### src/rtl/cdc_tx_arbiter.sv
// rtl/cdc_tx_arbiter.sv - round-robin scheduler feeding one shared slow-to-fast CDC channel
// Launches one requester word per pulse, then holds the channel idle for a guard gap.
module cdc_tx_arbiter #(
  parameter int NUM_REQ    = 4,
  parameter int DATA_WIDTH = 8,
  parameter int GAP_CYCLES = 3,
  localparam int TAG_W     = $clog2(NUM_REQ)
) (
  input  logic                          clk_i,
  input  logic                          rst_ni,
  input  logic [NUM_REQ-1:0]            req_i,
  input  logic [NUM_REQ*DATA_WIDTH-1:0] req_data_i,
  output logic [NUM_REQ-1:0]            grant_o,
  output logic [DATA_WIDTH-1:0]         cdc_din_o,
  output logic [TAG_W-1:0]              cdc_tag_o,
  output logic                          cdc_valid_o,
  output logic                          busy_o
);

  localparam int CNT_W = (GAP_CYCLES > 1) ? $clog2(GAP_CYCLES) : 1;
  localparam logic [TAG_W-1:0] LAST_TAG = TAG_W'(NUM_REQ - 1);

  typedef enum logic [1:0] {
    IDLE   = 2'd0,
    LAUNCH = 2'd1,
    GAP    = 2'd2
  } state_t;

  state_t                  state_q, state_d;
  logic [TAG_W-1:0]        ptr_q, ptr_d;
  logic [CNT_W-1:0]        cnt_q, cnt_d;
  logic [DATA_WIDTH-1:0]   din_q, din_d;
  logic [TAG_W-1:0]        tag_q, tag_d;
  logic                    valid_q, valid_d;
  logic [NUM_REQ-1:0]      grant_q, grant_d;

  logic [DATA_WIDTH-1:0]   words [NUM_REQ];
  logic                    found;
  logic [TAG_W-1:0]        win_tag;

  always_comb begin
    for (int i = 0; i < NUM_REQ; i++) begin
      words[i] = req_data_i[i*DATA_WIDTH +: DATA_WIDTH];
    end
  end

  // Rotating priority: scan upward from ptr_q with wrap, first set bit wins.
  always_comb begin
    int               idx;
    logic [TAG_W-1:0] sel;
    found   = 1'b0;
    win_tag = '0;
    idx     = 0;
    sel     = '0;
    for (int i = 0; i < NUM_REQ; i++) begin
      idx = int'(ptr_q) + i;
      if (idx >= NUM_REQ) begin
        idx = idx - NUM_REQ;
      end
      sel = TAG_W'(idx);
      if (!found && req_i[sel]) begin
        found   = 1'b1;
        win_tag = sel;
      end
    end
  end

  always_comb begin
    state_d = state_q;
    ptr_d   = ptr_q;
    cnt_d   = cnt_q;
    din_d   = din_q;
    tag_d   = tag_q;
    valid_d = 1'b0;
    grant_d = '0;
    case (state_q)
      IDLE: begin
        if (found) begin
          din_d            = words[win_tag];
          tag_d            = win_tag;
          valid_d          = 1'b1;
          grant_d[win_tag] = 1'b1;
          state_d          = LAUNCH;
        end
      end
      LAUNCH: begin
        ptr_d   = (tag_q == LAST_TAG) ? '0 : tag_q + 1'b1;
        cnt_d   = CNT_W'(GAP_CYCLES - 1);
        state_d = GAP;
      end
      GAP: begin
        if (cnt_q == '0) begin
          state_d = IDLE;
        end else begin
          cnt_d = cnt_q - 1'b1;
        end
      end
      default: begin
        state_d = IDLE;
      end
    endcase
  end

  always_ff @(posedge clk_i or negedge rst_ni) begin
    if (!rst_ni) begin
      state_q <= IDLE;
      ptr_q   <= '0;
      cnt_q   <= '0;
      din_q   <= '0;
      tag_q   <= '0;
      valid_q <= 1'b0;
      grant_q <= '0;
    end else begin
      state_q <= state_d;
      ptr_q   <= ptr_d;
      cnt_q   <= cnt_d;
      din_q   <= din_d;
      tag_q   <= tag_d;
      valid_q <= valid_d;
      grant_q <= grant_d;
    end
  end

  assign grant_o     = grant_q;
  assign cdc_din_o   = din_q;
  assign cdc_tag_o   = tag_q;
  assign cdc_valid_o = valid_q;
  assign busy_o      = (state_q != IDLE);

endmodule

### config.mk
export PLATFORM = ihp-sg13g2
export DESIGN_NAME = cdc_tx_arbiter
export DESIGN_NICKNAME = d
export VERILOG_FILES = /design/src/rtl/cdc_tx_arbiter.sv
export SDC_FILE = /design/constraint.sdc
export NUM_CORES = 1
export LEC_CHECK = 0
export CAP_MARGIN = 40
export CORE_MARGIN = 17
export CORE_UTILIZATION = 29
export DETAILED_ROUTE_END_ITERATION = 7
export DONT_BUFFER_PORTS = 1
export PLACE_DENSITY = 0.43
export REMOVE_ABC_BUFFERS = 1
export SLEW_MARGIN = 25
export SYNTH_ARGS = -nofsm -noshare
export SYNTH_HDL_FRONTEND = slang
export SYNTH_SLANG_ARGS = --single-unit
export TNS_END_PERCENT = 10
### constraint.sdc
create_clock -name clk_i -period 1.1 [get_ports clk_i]
set_input_delay 0.11 -clock clk_i [delete_from_list [all_inputs] [get_ports clk_i]]
set_output_delay 0.11 -clock clk_i [all_outputs]
set_load 0.02 [all_outputs]
### ihp-sg13g2_excerpts/config.mk
# Excerpt of ihp-sg13g2/config.mk
# A value set with ?= is a default, which the design's own settings replace.
export DONT_USE_CELLS += \
sg13g2_lgcp_1 \
sg13g2_sighold \
sg13g2_slgcp_1 \
sg13g2_dfrbp_2
export IO_PLACER_V ?= Metal2
export IO_PLACER_H ?= Metal3
export MIN_ROUTING_LAYER    ?= Metal2
export MAX_ROUTING_LAYER    ?= Metal5
### ihp-sg13g2_excerpts/tech.lef
# Excerpt of ihp-sg13g2/lef/sg13g2_tech.lef
LAYER Metal1
  TYPE ROUTING ;
  DIRECTION HORIZONTAL ;
  PITCH 0.42 ;
  WIDTH 0.16 ;
END Metal1
LAYER Metal2
  TYPE ROUTING ;
  DIRECTION VERTICAL ;
  PITCH 0.48 ;
  WIDTH 0.20 ;
END Metal2
LAYER Metal3
  TYPE ROUTING ;
  DIRECTION HORIZONTAL ;
  PITCH 0.42 ;
  WIDTH 0.20 ;
END Metal3
LAYER Metal4
  TYPE ROUTING ;
  DIRECTION VERTICAL ;
  PITCH 0.48 ;
  WIDTH 0.20 ;
END Metal4
LAYER Metal5
  TYPE ROUTING ;
  DIRECTION HORIZONTAL ;
  PITCH 0.42 ;
  WIDTH 0.20 ;
END Metal5
# Excerpt of ihp-sg13g2/lef/sg13g2_stdcell.lef
SITE CoreSite
  CLASS CORE ;
  SIZE 0.48 BY 3.78 ;
END CoreSite
### ihp-sg13g2_excerpts/setRC.tcl
# Excerpt of ihp-sg13g2/setRC.tcl
# kohm/um and pF/um, for estimates until the routed wires are extracted.
set_layer_rc -layer Metal2 -resistance 2.53519E-03 -capacitance 1.69121E-04
set_layer_rc -layer Metal3 -resistance 1.54329E-03 -capacitance 1.82832E-04
set_layer_rc -layer Metal4 -resistance 6.31424E-04 -capacitance 1.66454E-04
set_layer_rc -layer Metal5 -resistance 6.84051E-04 -capacitance 8.57431E-05
set_wire_rc -signal -resistance 2.07259E-03 -capacitance 1.73072E-04
set_wire_rc -clock -resistance 2.48603E-03 -capacitance 1.44812E-04
### ihp-sg13g2_excerpts/cells.lib
/* An excerpt, not the whole library; the values are those that the flow read. Cells: for some kinds
   of gate, the type with the most total area after synthesis of the first run. It also covers part
   of the worst setup path after layout of the first run. Some of that path's arcs have their delay
   table, in full. Everything else is left out. */
/* ihp-sg13g2/lib/sg13g2_stdcell_typ_1p20V_25C.lib */
library (sg13g2_stdcell_typ_1p20V_25C) {
  delay_model : table_lookup;
  capacitive_load_unit (1,pf);
  leakage_power_unit : "1pW";
  time_unit : "1ns";
  voltage_unit : "1V";
  nom_temperature : 25;
  nom_voltage : 1.2;
  operating_conditions (sg13g2_stdcell_typ_1p20V_25C) {
    process : 1;
    temperature : 25;
    voltage : 1.2;
  }
  lu_table_template (TIMING_DELAY_7x7ds1) {
    variable_1 : input_net_transition;
    variable_2 : total_output_net_capacitance;
  }
  cell (sg13g2_a21o_1) {
    area : 12.7008;
    cell_leakage_power : 158.296;
    pin (X) {
      direction : "output";
      function : "((A1*A2)+B1)";
    }
    pin (A1) {
      direction : "input";
      capacitance : 0.00271758;
    }
    pin (A2) {
      direction : "input";
      capacitance : 0.00280734;
    }
    pin (B1) {
      direction : "input";
      capacitance : 0.00263163;
    }
  }
  cell (sg13g2_and3_1) {
    area : 12.7008;
    cell_leakage_power : 146.662;
    pin (X) {
      direction : "output";
      function : "(A*B*C)";
    }
    pin (A) {
      direction : "input";
      capacitance : 0.00253572;
    }
    pin (B) {
      direction : "input";
      capacitance : 0.00251441;
    }
    pin (C) {
      direction : "input";
      capacitance : 0.00252248;
    }
  }
  cell (sg13g2_buf_1) {
    area : 7.2576;
    pin (X) {
      direction : "output";
      function : "A";
      timing () {
        related_pin : "A";
        timing_sense : positive_unate;
        timing_type : combinational;
        cell_rise (TIMING_DELAY_7x7ds1) {
          index_1 ("0.0186, 0.0966, 0.174, 0.3294, 0.6408, 1.263, 2.5074");
          index_2 ("0.001, 0.0234, 0.039, 0.0648, 0.108, 0.18, 0.3");
          values ( \
            "0.0497009, 0.115315, 0.158891, 0.230819, 0.350969, 0.551218, 0.884669", \
            "0.0829743, 0.149228, 0.192875, 0.26469, 0.385024, 0.585176, 0.91895", \
            "0.103788, 0.170779, 0.214343, 0.286279, 0.406452, 0.606907, 0.940268", \
            "0.132908, 0.202704, 0.246186, 0.317797, 0.437829, 0.63809, 0.971759", \
            "0.172056, 0.249008, 0.292117, 0.363637, 0.483223, 0.683356, 1.01661", \
            "0.224761, 0.315172, 0.358203, 0.429152, 0.5489, 0.747993, 1.08054", \
            "0.295565, 0.406667, 0.45348, 0.525325, 0.64542, 0.845755, 1.1786" \
          );
        }
      }
    }
    pin (A) {
      direction : "input";
      capacitance : 0.00226339;
    }
  }
  cell (sg13g2_dfrbpq_1) {
    area : 48.9888;
    cell_leakage_power : 510.516;
    pin (Q) {
      direction : "output";
      function : "IQ";
    }
    pin (CLK) {
      direction : "input";
      capacitance : 0.00276968;
    }
    pin (D) {
      direction : "input";
      capacitance : 0.00141962;
    }
    pin (RESET_B) {
      direction : "input";
      capacitance : 0.00508666;
    }
    ff (IQ,IQN) {
      clear : "RESET_B'";
      clocked_on : "CLK";
      next_state : "D";
    }
  }
  cell (sg13g2_dfrbpq_2) {
    area : 50.8032;
    pin (Q) {
      direction : "output";
      function : "IQ";
      timing () {
        related_pin : "CLK";
        timing_sense : non_unate;
        timing_type : rising_edge;
        cell_rise (TIMING_DELAY_7x7ds1) {
          index_1 ("0.0186, 0.0966, 0.174, 0.3294, 0.6408, 1.263, 2.5074");
          index_2 ("0.001, 0.0468, 0.078, 0.1296, 0.216, 0.36, 0.6");
          values ( \
            "0.167479, 0.239245, 0.282804, 0.354412, 0.474129, 0.673521, 1.006", \
            "0.205028, 0.276785, 0.320311, 0.392013, 0.511729, 0.711206, 1.04357", \
            "0.230715, 0.302456, 0.345941, 0.417511, 0.537241, 0.736556, 1.0695", \
            "0.269105, 0.340814, 0.384362, 0.455974, 0.575667, 0.774967, 1.10725", \
            "0.3243, 0.396061, 0.439583, 0.511148, 0.630938, 0.830225, 1.16242", \
            "0.400433, 0.47233, 0.515871, 0.587529, 0.707205, 0.906748, 1.23883", \
            "0.502744, 0.575123, 0.618683, 0.690349, 0.810033, 1.00941, 1.34157" \
          );
        }
      }
    }
    pin (CLK) {
      direction : "input";
      capacitance : 0.00277906;
    }
    pin (D) {
      direction : "input";
      capacitance : 0.00142328;
    }
    pin (RESET_B) {
      direction : "input";
      capacitance : 0.00513072;
    }
    ff (IQ,IQN) {
      clear : "RESET_B'";
      clocked_on : "CLK";
      next_state : "D";
    }
  }
  cell (sg13g2_nand3_1) {
    area : 9.072;
    cell_leakage_power : 87.1848;
    pin (Y) {
      direction : "output";
      function : "!(A*B*C)";
    }
    pin (A) {
      direction : "input";
      capacitance : 0.00287977;
    }
    pin (B) {
      direction : "input";
      capacitance : 0.00300949;
    }
    pin (C) {
      direction : "input";
      capacitance : 0.00297917;
    }
  }
  cell (sg13g2_nor3_2) {
    area : 16.3296;
    pin (Y) {
      direction : "output";
      function : "!(A+B+C)";
      timing () {
        related_pin : "B";
        timing_sense : negative_unate;
        timing_type : combinational;
        cell_fall (TIMING_DELAY_7x7ds1) {
          index_1 ("0.0186, 0.0966, 0.174, 0.3294, 0.6408, 1.263, 2.5074");
          index_2 ("0.001, 0.0468, 0.078, 0.1296, 0.216, 0.36, 0.6");
          values ( \
            "0.0259962, 0.0790378, 0.113762, 0.17102, 0.266748, 0.426286, 0.691721", \
            "0.0530125, 0.125909, 0.163097, 0.221231, 0.31699, 0.476251, 0.741871", \
            "0.0680966, 0.161696, 0.204908, 0.267986, 0.366034, 0.525532, 0.790942", \
            "0.0881933, 0.215769, 0.270692, 0.346734, 0.456017, 0.622074, 0.888127", \
            "0.114491, 0.29494, 0.369911, 0.469664, 0.605966, 0.797728, 1.08146", \
            "0.145572, 0.404709, 0.511301, 0.648765, 0.833928, 1.07817, 1.41653", \
            "0.178473, 0.542892, 0.699736, 0.90064, 1.15677, 1.49532, 1.93762" \
          );
        }
      }
    }
    pin (A) {
      direction : "input";
      capacitance : 0.00575969;
    }
    pin (B) {
      direction : "input";
      capacitance : 0.0057518;
    }
    pin (C) {
      direction : "input";
      capacitance : 0.00557185;
    }
  }
  cell (sg13g2_o21ai_1) {
    area : 9.072;
    cell_leakage_power : 126.64;
    pin (Y) {
      direction : "output";
      function : "!((A1+A2)*B1)";
    }
    pin (A1) {
      direction : "input";
      capacitance : 0.00337155;
    }
    pin (A2) {
      direction : "input";
      capacitance : 0.0033406;
    }
    pin (B1) {
      direction : "input";
      capacitance : 0.00320963;
    }
  }
}
* The excerpt's cells in the synthesized netlist of the first run
** Instances and area
- dfrbpq_1 :: count 21, total area 1028.8 µm²
- o21ai_1 :: count 22, total area 199.6 µm²
- nand3_1 :: count 18, total area 163.3 µm²
- a21o_1 :: count 10, total area 127.0 µm²
- and3_1 :: count 9, total area 114.3 µm²
- buf_1 :: count 1, total area 7.3 µm²
- other types (20) :: count 72, total area 722.1 µm²
- all cells :: count 153, total area 2362.3 µm²

* Slew, load and delay along the final worst setup path of the first run
Extracted parasitics: loads include the wires, and delays are computed at the effective capacitance, not at the whole load.
** Start of the path
- Path kind :: reg-to-reg
- Clock arrival at the launching flip-flop :: 0.1972 ns
** Arcs
- dfrbpq_2 :: arc CLK->Q, edge in and out rise->rise, wire delay to the input 0.0000 ns, input slew 0.0510 ns, output load 0.0232 pF, cell delay 0.2178 ns, output arrival 0.4149 ns
- mux2_2 :: arc S->X, edge in and out rise->fall, wire delay to the input 0.0002 ns, input slew 0.0589 ns, output load 0.0036 pF, cell delay 0.1816 ns, output arrival 0.5968 ns
- o21ai_1 :: arc A2->Y, edge in and out fall->rise, wire delay to the input 0.0000 ns, input slew 0.0377 ns, output load 0.0091 pF, cell delay 0.1236 ns, output arrival 0.7204 ns
- buf_1 :: arc A->X, edge in and out rise->rise, wire delay to the input 0.0001 ns, input slew 0.1227 ns, output load 0.0131 pF, cell delay 0.1258 ns, output arrival 0.8463 ns
- nor3_2 :: arc B->Y, edge in and out rise->fall, wire delay to the input 0.0002 ns, input slew 0.0634 ns, output load 0.0079 pF, cell delay 0.0512 ns, output arrival 0.8977 ns
- buf_2 :: arc A->X, edge in and out fall->fall, wire delay to the input 0.0001 ns, input slew 0.0338 ns, output load 0.0330 pF, cell delay 0.1108 ns, output arrival 1.0086 ns
- o21ai_1 :: arc B1->Y, edge in and out fall->rise, wire delay to the input 0.0006 ns, input slew 0.0628 ns, output load 0.0039 pF, cell delay 0.0511 ns, output arrival 1.0602 ns
- nand3_1 :: arc B->Y, edge in and out rise->fall, wire delay to the input 0.0000 ns, input slew 0.0788 ns, output load 0.0024 pF, cell delay 0.0820 ns, output arrival 1.1422 ns
** End of the path
- Data arrival time :: 1.1422 ns
- Required time :: 1.1731 ns
- Slack :: 0.0309 ns

==> run metrics, run 1 <==
Vias/cell 6.49; CTS tree done; Metal4 routed WL 192 um; Comb power frac 32.4%; count leader, synth o21ai_1; cell count after placement 165; Req. time, crit path 1.17 ns; Final ANT Viol Nets 0; clock share of power 11.3%; synthesized area 2360 um^2; Slew Viols, Final 0; Final min period 1.07 ns; endpoint class of the critical path flop; DRC violations left 0; first-pass iteration count of the detailed router 4; total negative slack 0 ns; pins over their fanout limit 0; crit path DAT 1.14 ns; top post-synthesis cells by area dfrbpq_1 (44%), o21ai_1 (8.4%), nand3_1 (6.9%); Root Driver buf_4; sequential power share 56.3%; Avg Inst Size Synth 15.4 um^2; share of cells above drive strength 1 14.3%; Placeable Area 7800 um^2; maxcap violations 0; Synth cell types 26; Worst-path clk slew 0.05 ns; Internal Power 2160 uW; sw frac 33.1%; vias in the first global route 1144; CP Max Fanout 6; Global Route Usage Sum 5.10%; drt first-iter violations 62; Finished Cell Area 2470 um^2; fin crit share 97.2%; Metal4 usage 0%; WL final 5450 um; Rel. slew slack 93.0%; Final nets 212; first-pass GRT wire length 8300 um; Synth Flop Type dfrbpq_1; RSZ-0062 raised after global routing yes; Area Overhead vs Synth 4.76%; Die X 124 um; VDD IR-drop max 9610 uV; Compound-Gate Fraction of Synth Area 19.1%; initial antenna violation count 0; Cells after Synth 153; synthesis-stage register bit count 21; Cell Area, Placed 2330 um^2; largest net degree at the start of global routing 22; Yosys warning count 1; Clock Path Buffers 2; TAP cells 0; clk sink count 21; io pins 54; DP HPWL 4330 um; Tot Pwr 3230 uW; sw power 1070 uW; Power Density 1300 nW/um^2; full die area 15400 um^2; Leakage 0.338 uW; Port Buffer Count 0; Placer Congestion 0.576; Startpoint Class flop; Metal2 usage 12.6%; worst-margin pin slew 0.175 ns; Finished Core Util 31.7%; outcome complete, no violations; n_diodes 0; drt wl/cell 31.1 um; grt Metal3 use 8.28%; largest family of logic cells by synthesized area simple AND/OR/NAND/NOR gates; Vias 1136; post-synth top area share 43.5%; mux contribution to synthesized area 0.845%; XOR/XNOR share of the synthesized area 0.614%; sequential share of the synthesized area 43.5%; DRT Metal2 WL 2730 um; Die Span Y 124 um; worst hold path type in -> async; Crit Path Category reg -> reg; Synth area leader dfrbpq_1; gr ovfl total 0; Num CTS Buffers 5; final non-filler cell total 175; Post-synth top cells o21ai_1 (22), dfrbpq_1 (21), nand3_1 (18), inv_1 (14), a21oi_1 (11); fillers 543; clock latency on the worst-skew pair 0.20 ns; H-tree depth 2; busiest metal layer after global routing Metal2; Initial Utilization 30.3%; Max Clock Skew 0.00830 ns; row count 23; final hold violation count 0; Finish-stage setup viols 0; simple-gate portion of the synthesized area 24.2%; Peak Freq 935 MHz; Metal3 WL 2530 um
stage by stage:
step / setup WS (ns) / hold WS, ns
finish: 0.0309 / 0.00971
global route: -0.0462 / 0.00251
CTS: 0.00374 / 0.0115
detailed placement: -0.0108 / 0.222
global placement: 0.0333 / 0.221
floorplan: -0.0107 / 0.207
critical path, cell delays in order, from the launching register on:
cell and delay (ns):
dfrbpq_2 0.22, mux2_2 0.18, o21ai_1 0.12, buf_1 0.13
nor3_2 0.05, buf_2 0.11, o21ai_1 0.05, nand3_1 0.08
sequential cells by signal, summed over array words and instances (netlist names):
| register | count |
|---|---|
| cdc_tag_o | 2 |
| state_q | 2 |
| ptr_q | 2 |
| grant_o | 4 |
| cnt_q | 2 |
| cdc_din_o | 8 |
| cdc_valid_o | 1 |
cell type report:
class / instances / area, um^2 / area share, %
sequential: 21 / 1030 / 41.7
clock buffer: 5 / 72.6 / 2.93
multi-input combinational: 108 / 1080 / 43.5
clock inverter: 3 / 16.3 / 0.660
inverter: 14 / 76.2 / 3.08
timing repair buffer: 24 / 201 / 8.14
cell usage in the layout (no fill, tap or decap), types with 3 or more instances in the layout:
cell type / synthesis / final
nand3b_1: 3 / 3
inv_1: 14 / 17
buf_1: 1 / 13
nor2_1: 7 / 6
and3_1: 9 / 8
a21o_1: 10 / 9
nand3_1: 18 / 18
dfrbpq_1: 21 / 19
buf_4: 3 / 5
nand2_1: 10 / 10
o21ai_1: 22 / 22
a21oi_1: 11 / 10
buf_2: 1 / 10
nor2b_1: 3 / 3
nand2b_1: 5 / 5
logic make-up (layout without fill, tap and decap cells):
| family | count (synthesis) | in the layout |
|---|---|---|
| simple gates | 61 | 61 |
| flops | 21 | 21 |
| xor+xnor | 1 | 1 |
| compound gates | 45 | 45 |
| buf+inv | 24 | 46 |
| mux | 1 | 1 |
path summary, 6_finish.rpt:
| kind | startpoint | endpoint | slack (ns) | depth (start not counted) |
|---|---|---|---|---|
| worst min register to register | cnt_q[1] | cnt_q[1] | 0.33 | 2 |
| worst min-delay path | rst_ni | state_q[0] | 0.01 | 0 |
| min in group clk_i | req_i[1] | grant_o[2] | 0.11 | 3 |
| worst max register to register | ptr_q[1] | cdc_din_o[2] | 0.03 | 7 |
| max in group asynchronous | rst_ni | cdc_valid_o | 0.66 | 1 |
| worst max-delay path | ptr_q[1] | cdc_din_o[2] | 0.03 | 7 |
power by group through the flow:
stage | Sequential (uW) | Combinational (uW) | Clock, uW
global route | 1850 | 1200 | 417
CTS | 1820 | 1020 | 379
floorplan | 1770 | 662 | 0
global placement | 1820 | 997 | 0
finish | 1820 | 1050 | 363
detailed placement | 1830 | 1000 | 0
per-layer routing:
metal	vias to the layer above	part of all wire, %
Metal4	0	3.5
Metal3	30	46
Metal1	586	-
Metal2	520	50
Metal5	-	0
what timing repair did:
action | CTS | global route
gates resized for setup | 2 | 9
setup endpoints to repair | 6 | 13
hold buffers | 0 | 1
pin swaps | 1 | 9
gates cloned | 0 | 0
setup buffers | 1 | 0
endpoints found under the hold margin | 0 | 2
(Power assumes the default switching activity.)
==> inputs of run 2 (changes only) <==
CORE_UTILIZATION = 24   (was 29)
PLACE_DENSITY = 0.37   (was 0.43)
clock period = 1.3 ns   (was 1.1 ns; I/O delays follow)
==> run metrics, run 2 (same netlist as run 1, synthesis figures left out) <==
Final ANT Viol Nets 0 (unchanged); WL final 5550 um (was 5450 um); max FFs per register 8 (unchanged); Metal3 WL 2620 um (was 2530 um); n_diodes 0 (unchanged); cell chain of the critical path or2_1 > a21o_1 > buf_2 > buf_1 > a21oi_1 > o21ai_1 > nand3_1 (was mux2_2 > o21ai_1 > buf_1 > nor3_2 > buf_2 > o21ai_1 > nand3_1); share of cells above drive strength 1 10.2% (was 14.3%); Num CTS Buffers 5 (unchanged); Placer Congestion 0.555 (was 0.576); clock latency on the worst-skew pair 0.19 ns (was 0.20 ns); Cell Area, Placed 2320 um^2 (was 2330 um^2); TAP cells 0 (unchanged); Max Clock Skew 0.00715 ns (was 0.00830 ns); Clock Path Buffers 2 (unchanged); Finished Cell Area 2420 um^2 (was 2470 um^2); Initial Utilization 25.3% (was 30.3%); Startpoint Class flop (unchanged); Rel. slew slack 92.1% (was 93.0%); first-pass GRT wire length 8140 um (was 8300 um); CTS tree done (unchanged); Placeable Area 9340 um^2 (was 7800 um^2); DRT Metal2 WL 2880 um (was 2730 um); Global Route Usage Sum 4.34% (was 5.10%); Final min period 1.18 ns (was 1.07 ns); vias in the first global route 1143 (was 1144); cts-stage hold buffer count 0 (unchanged); Power Density 1120 nW/um^2 (was 1300 nW/um^2); Setup WS pre-CTS 0.102 ns (was -0.0108 ns); first-pass iteration count of the detailed router 4 (unchanged); drt first-iter violations 32 (was 62); Final nets 204 (was 212); initial antenna violation count 0 (unchanged); worst-margin pin slew 0.197 ns (was 0.175 ns); H-tree depth 2 (unchanged); most frequent cells in the layout o21ai_1 (22), dfrbpq_1 (21), nand3_1 (18) (was o21ai_1 (22), dfrbpq_1 (19), nand3_1 (18)); crit path DAT 1.24 ns (was 1.14 ns); Vias 1093 (was 1136); worst hold path type in -> async (unchanged); Slew Viols, Final 0 (unchanged); Leakage 0.439 uW (was 0.338 uW); largest net degree at the start of global routing 22 (unchanged); CP bufs+invs 2 (unchanged); Area Overhead vs Synth 2.30% (was 4.76%); CP top delay family compound AO/OA/AOI/OAI gates (was buffers and inverters); outcome complete, no violations (unchanged); final hold violation count 0 (unchanged); Port Buffer Count 0 (unchanged); RSZ-0062 raised after global routing no (was yes); final worst slack 0.124 ns (was 0.0309 ns); Vias/cell 6.54 (was 6.49); gr ovfl total 0 (unchanged); row count 25 (was 23); Finish-stage setup viols 0 (unchanged); io pins 54 (unchanged); Finished Core Util 25.9% (was 31.7%); drt wl/cell 33.2 um (was 31.1 um); CP max-delay cell dfrbpq_1 (was dfrbpq_2); Worst-path clk slew 0.05 ns (about the same); VDD IR-drop max 6640 uV (was 9610 uV); Hold Worst Slack 0.0328 ns (was 0.00971 ns); fin crit share 90.4% (was 97.2%); most common cell after layout, fill and taps aside o21ai_1 (unchanged); Die X 133 um (was 124 um); pins over their fanout limit 0 (unchanged); CP Max Fanout 7 (was 6); crit-path max cell delay 0.26 ns (was 0.22 ns); Peak Freq 851 MHz (was 935 MHz); Metal4 routed WL 37 um (was 192 um); Root Driver buf_4 (unchanged); DRC violations left 0 (unchanged); fillers 660 (was 543); total negative slack 0 ns (unchanged); Die Span Y 133 um (was 124 um); clk sink count 21 (unchanged); full die area 17700 um^2 (was 15400 um^2); DP HPWL 4490 um (was 4330 um); Req. time, crit path 1.37 ns (was 1.17 ns); Crit Path Category reg -> reg (unchanged); maxcap violations 0 (unchanged); endpoint class of the critical path flop (unchanged)
## run 2: cell count changes in the layout (fill, tap and decap cells not counted), sizes merged
| cell | change |
|---|---|
| dlygate4sd3 | -1 |
| buf | -7 |
## run 2: area by class of cell
type                    count  area, um^2  area share, %
multi-input cells         108        1060           43.8
flip-flops and latches     21        1030           42.6
repair buffers             16         165           6.83
inverters                  14        76.2           3.15
clock buffers               5        72.6           3.00
clock inverters             3        16.3          0.676
## run 2: routing by layer
layer   track usage [%]  part of all wire (%)
Metal2             10.2                    52
Metal5                0                     0
Metal3             7.42                    47
Metal4                0                  0.67
## run 2: through the flow
step	instances	power [uW]
after floorplan	143	2060
after global placement	158	2410
after detailed placement	158	2420
after CTS	166	2740
after global routing	167	2900
final	167	2710
## run 2: path summary, 6_finish.rpt
path / from / to / slack, ns / depth (start not counted)
min in group clk_i: req_i[1] / grant_o[2] / 0.13 / 3
worst min-delay path: rst_ni / cdc_din_o[7] / 0.03 / 0
max in group asynchronous: rst_ni / cnt_q[0] / 1.24 / 0
worst max register to register: ptr_q[1] / cdc_din_o[0] / 0.12 / 7
worst max-delay path: ptr_q[1] / cdc_din_o[0] / 0.12 / 7
worst min register to register: cnt_q[1] / cnt_q[1] / 0.33 / 2
## run 2: power by group
part | switching [uW] | total [uW] | internal (uW)
Combinational | 469 | 848 | 379
Sequential | 269 | 1550 | 1280
Clock | 158 | 307 | 149
Total | 896 | 2710 | 1810
## run 2: repair_timing
action / 4_1_cts / 5_1_grt
endpoints found under the hold margin: 0 / 0
resized for setup: 0 / 3
setup endpoints to repair: 0 / 8
setup buffers: 0 / 1
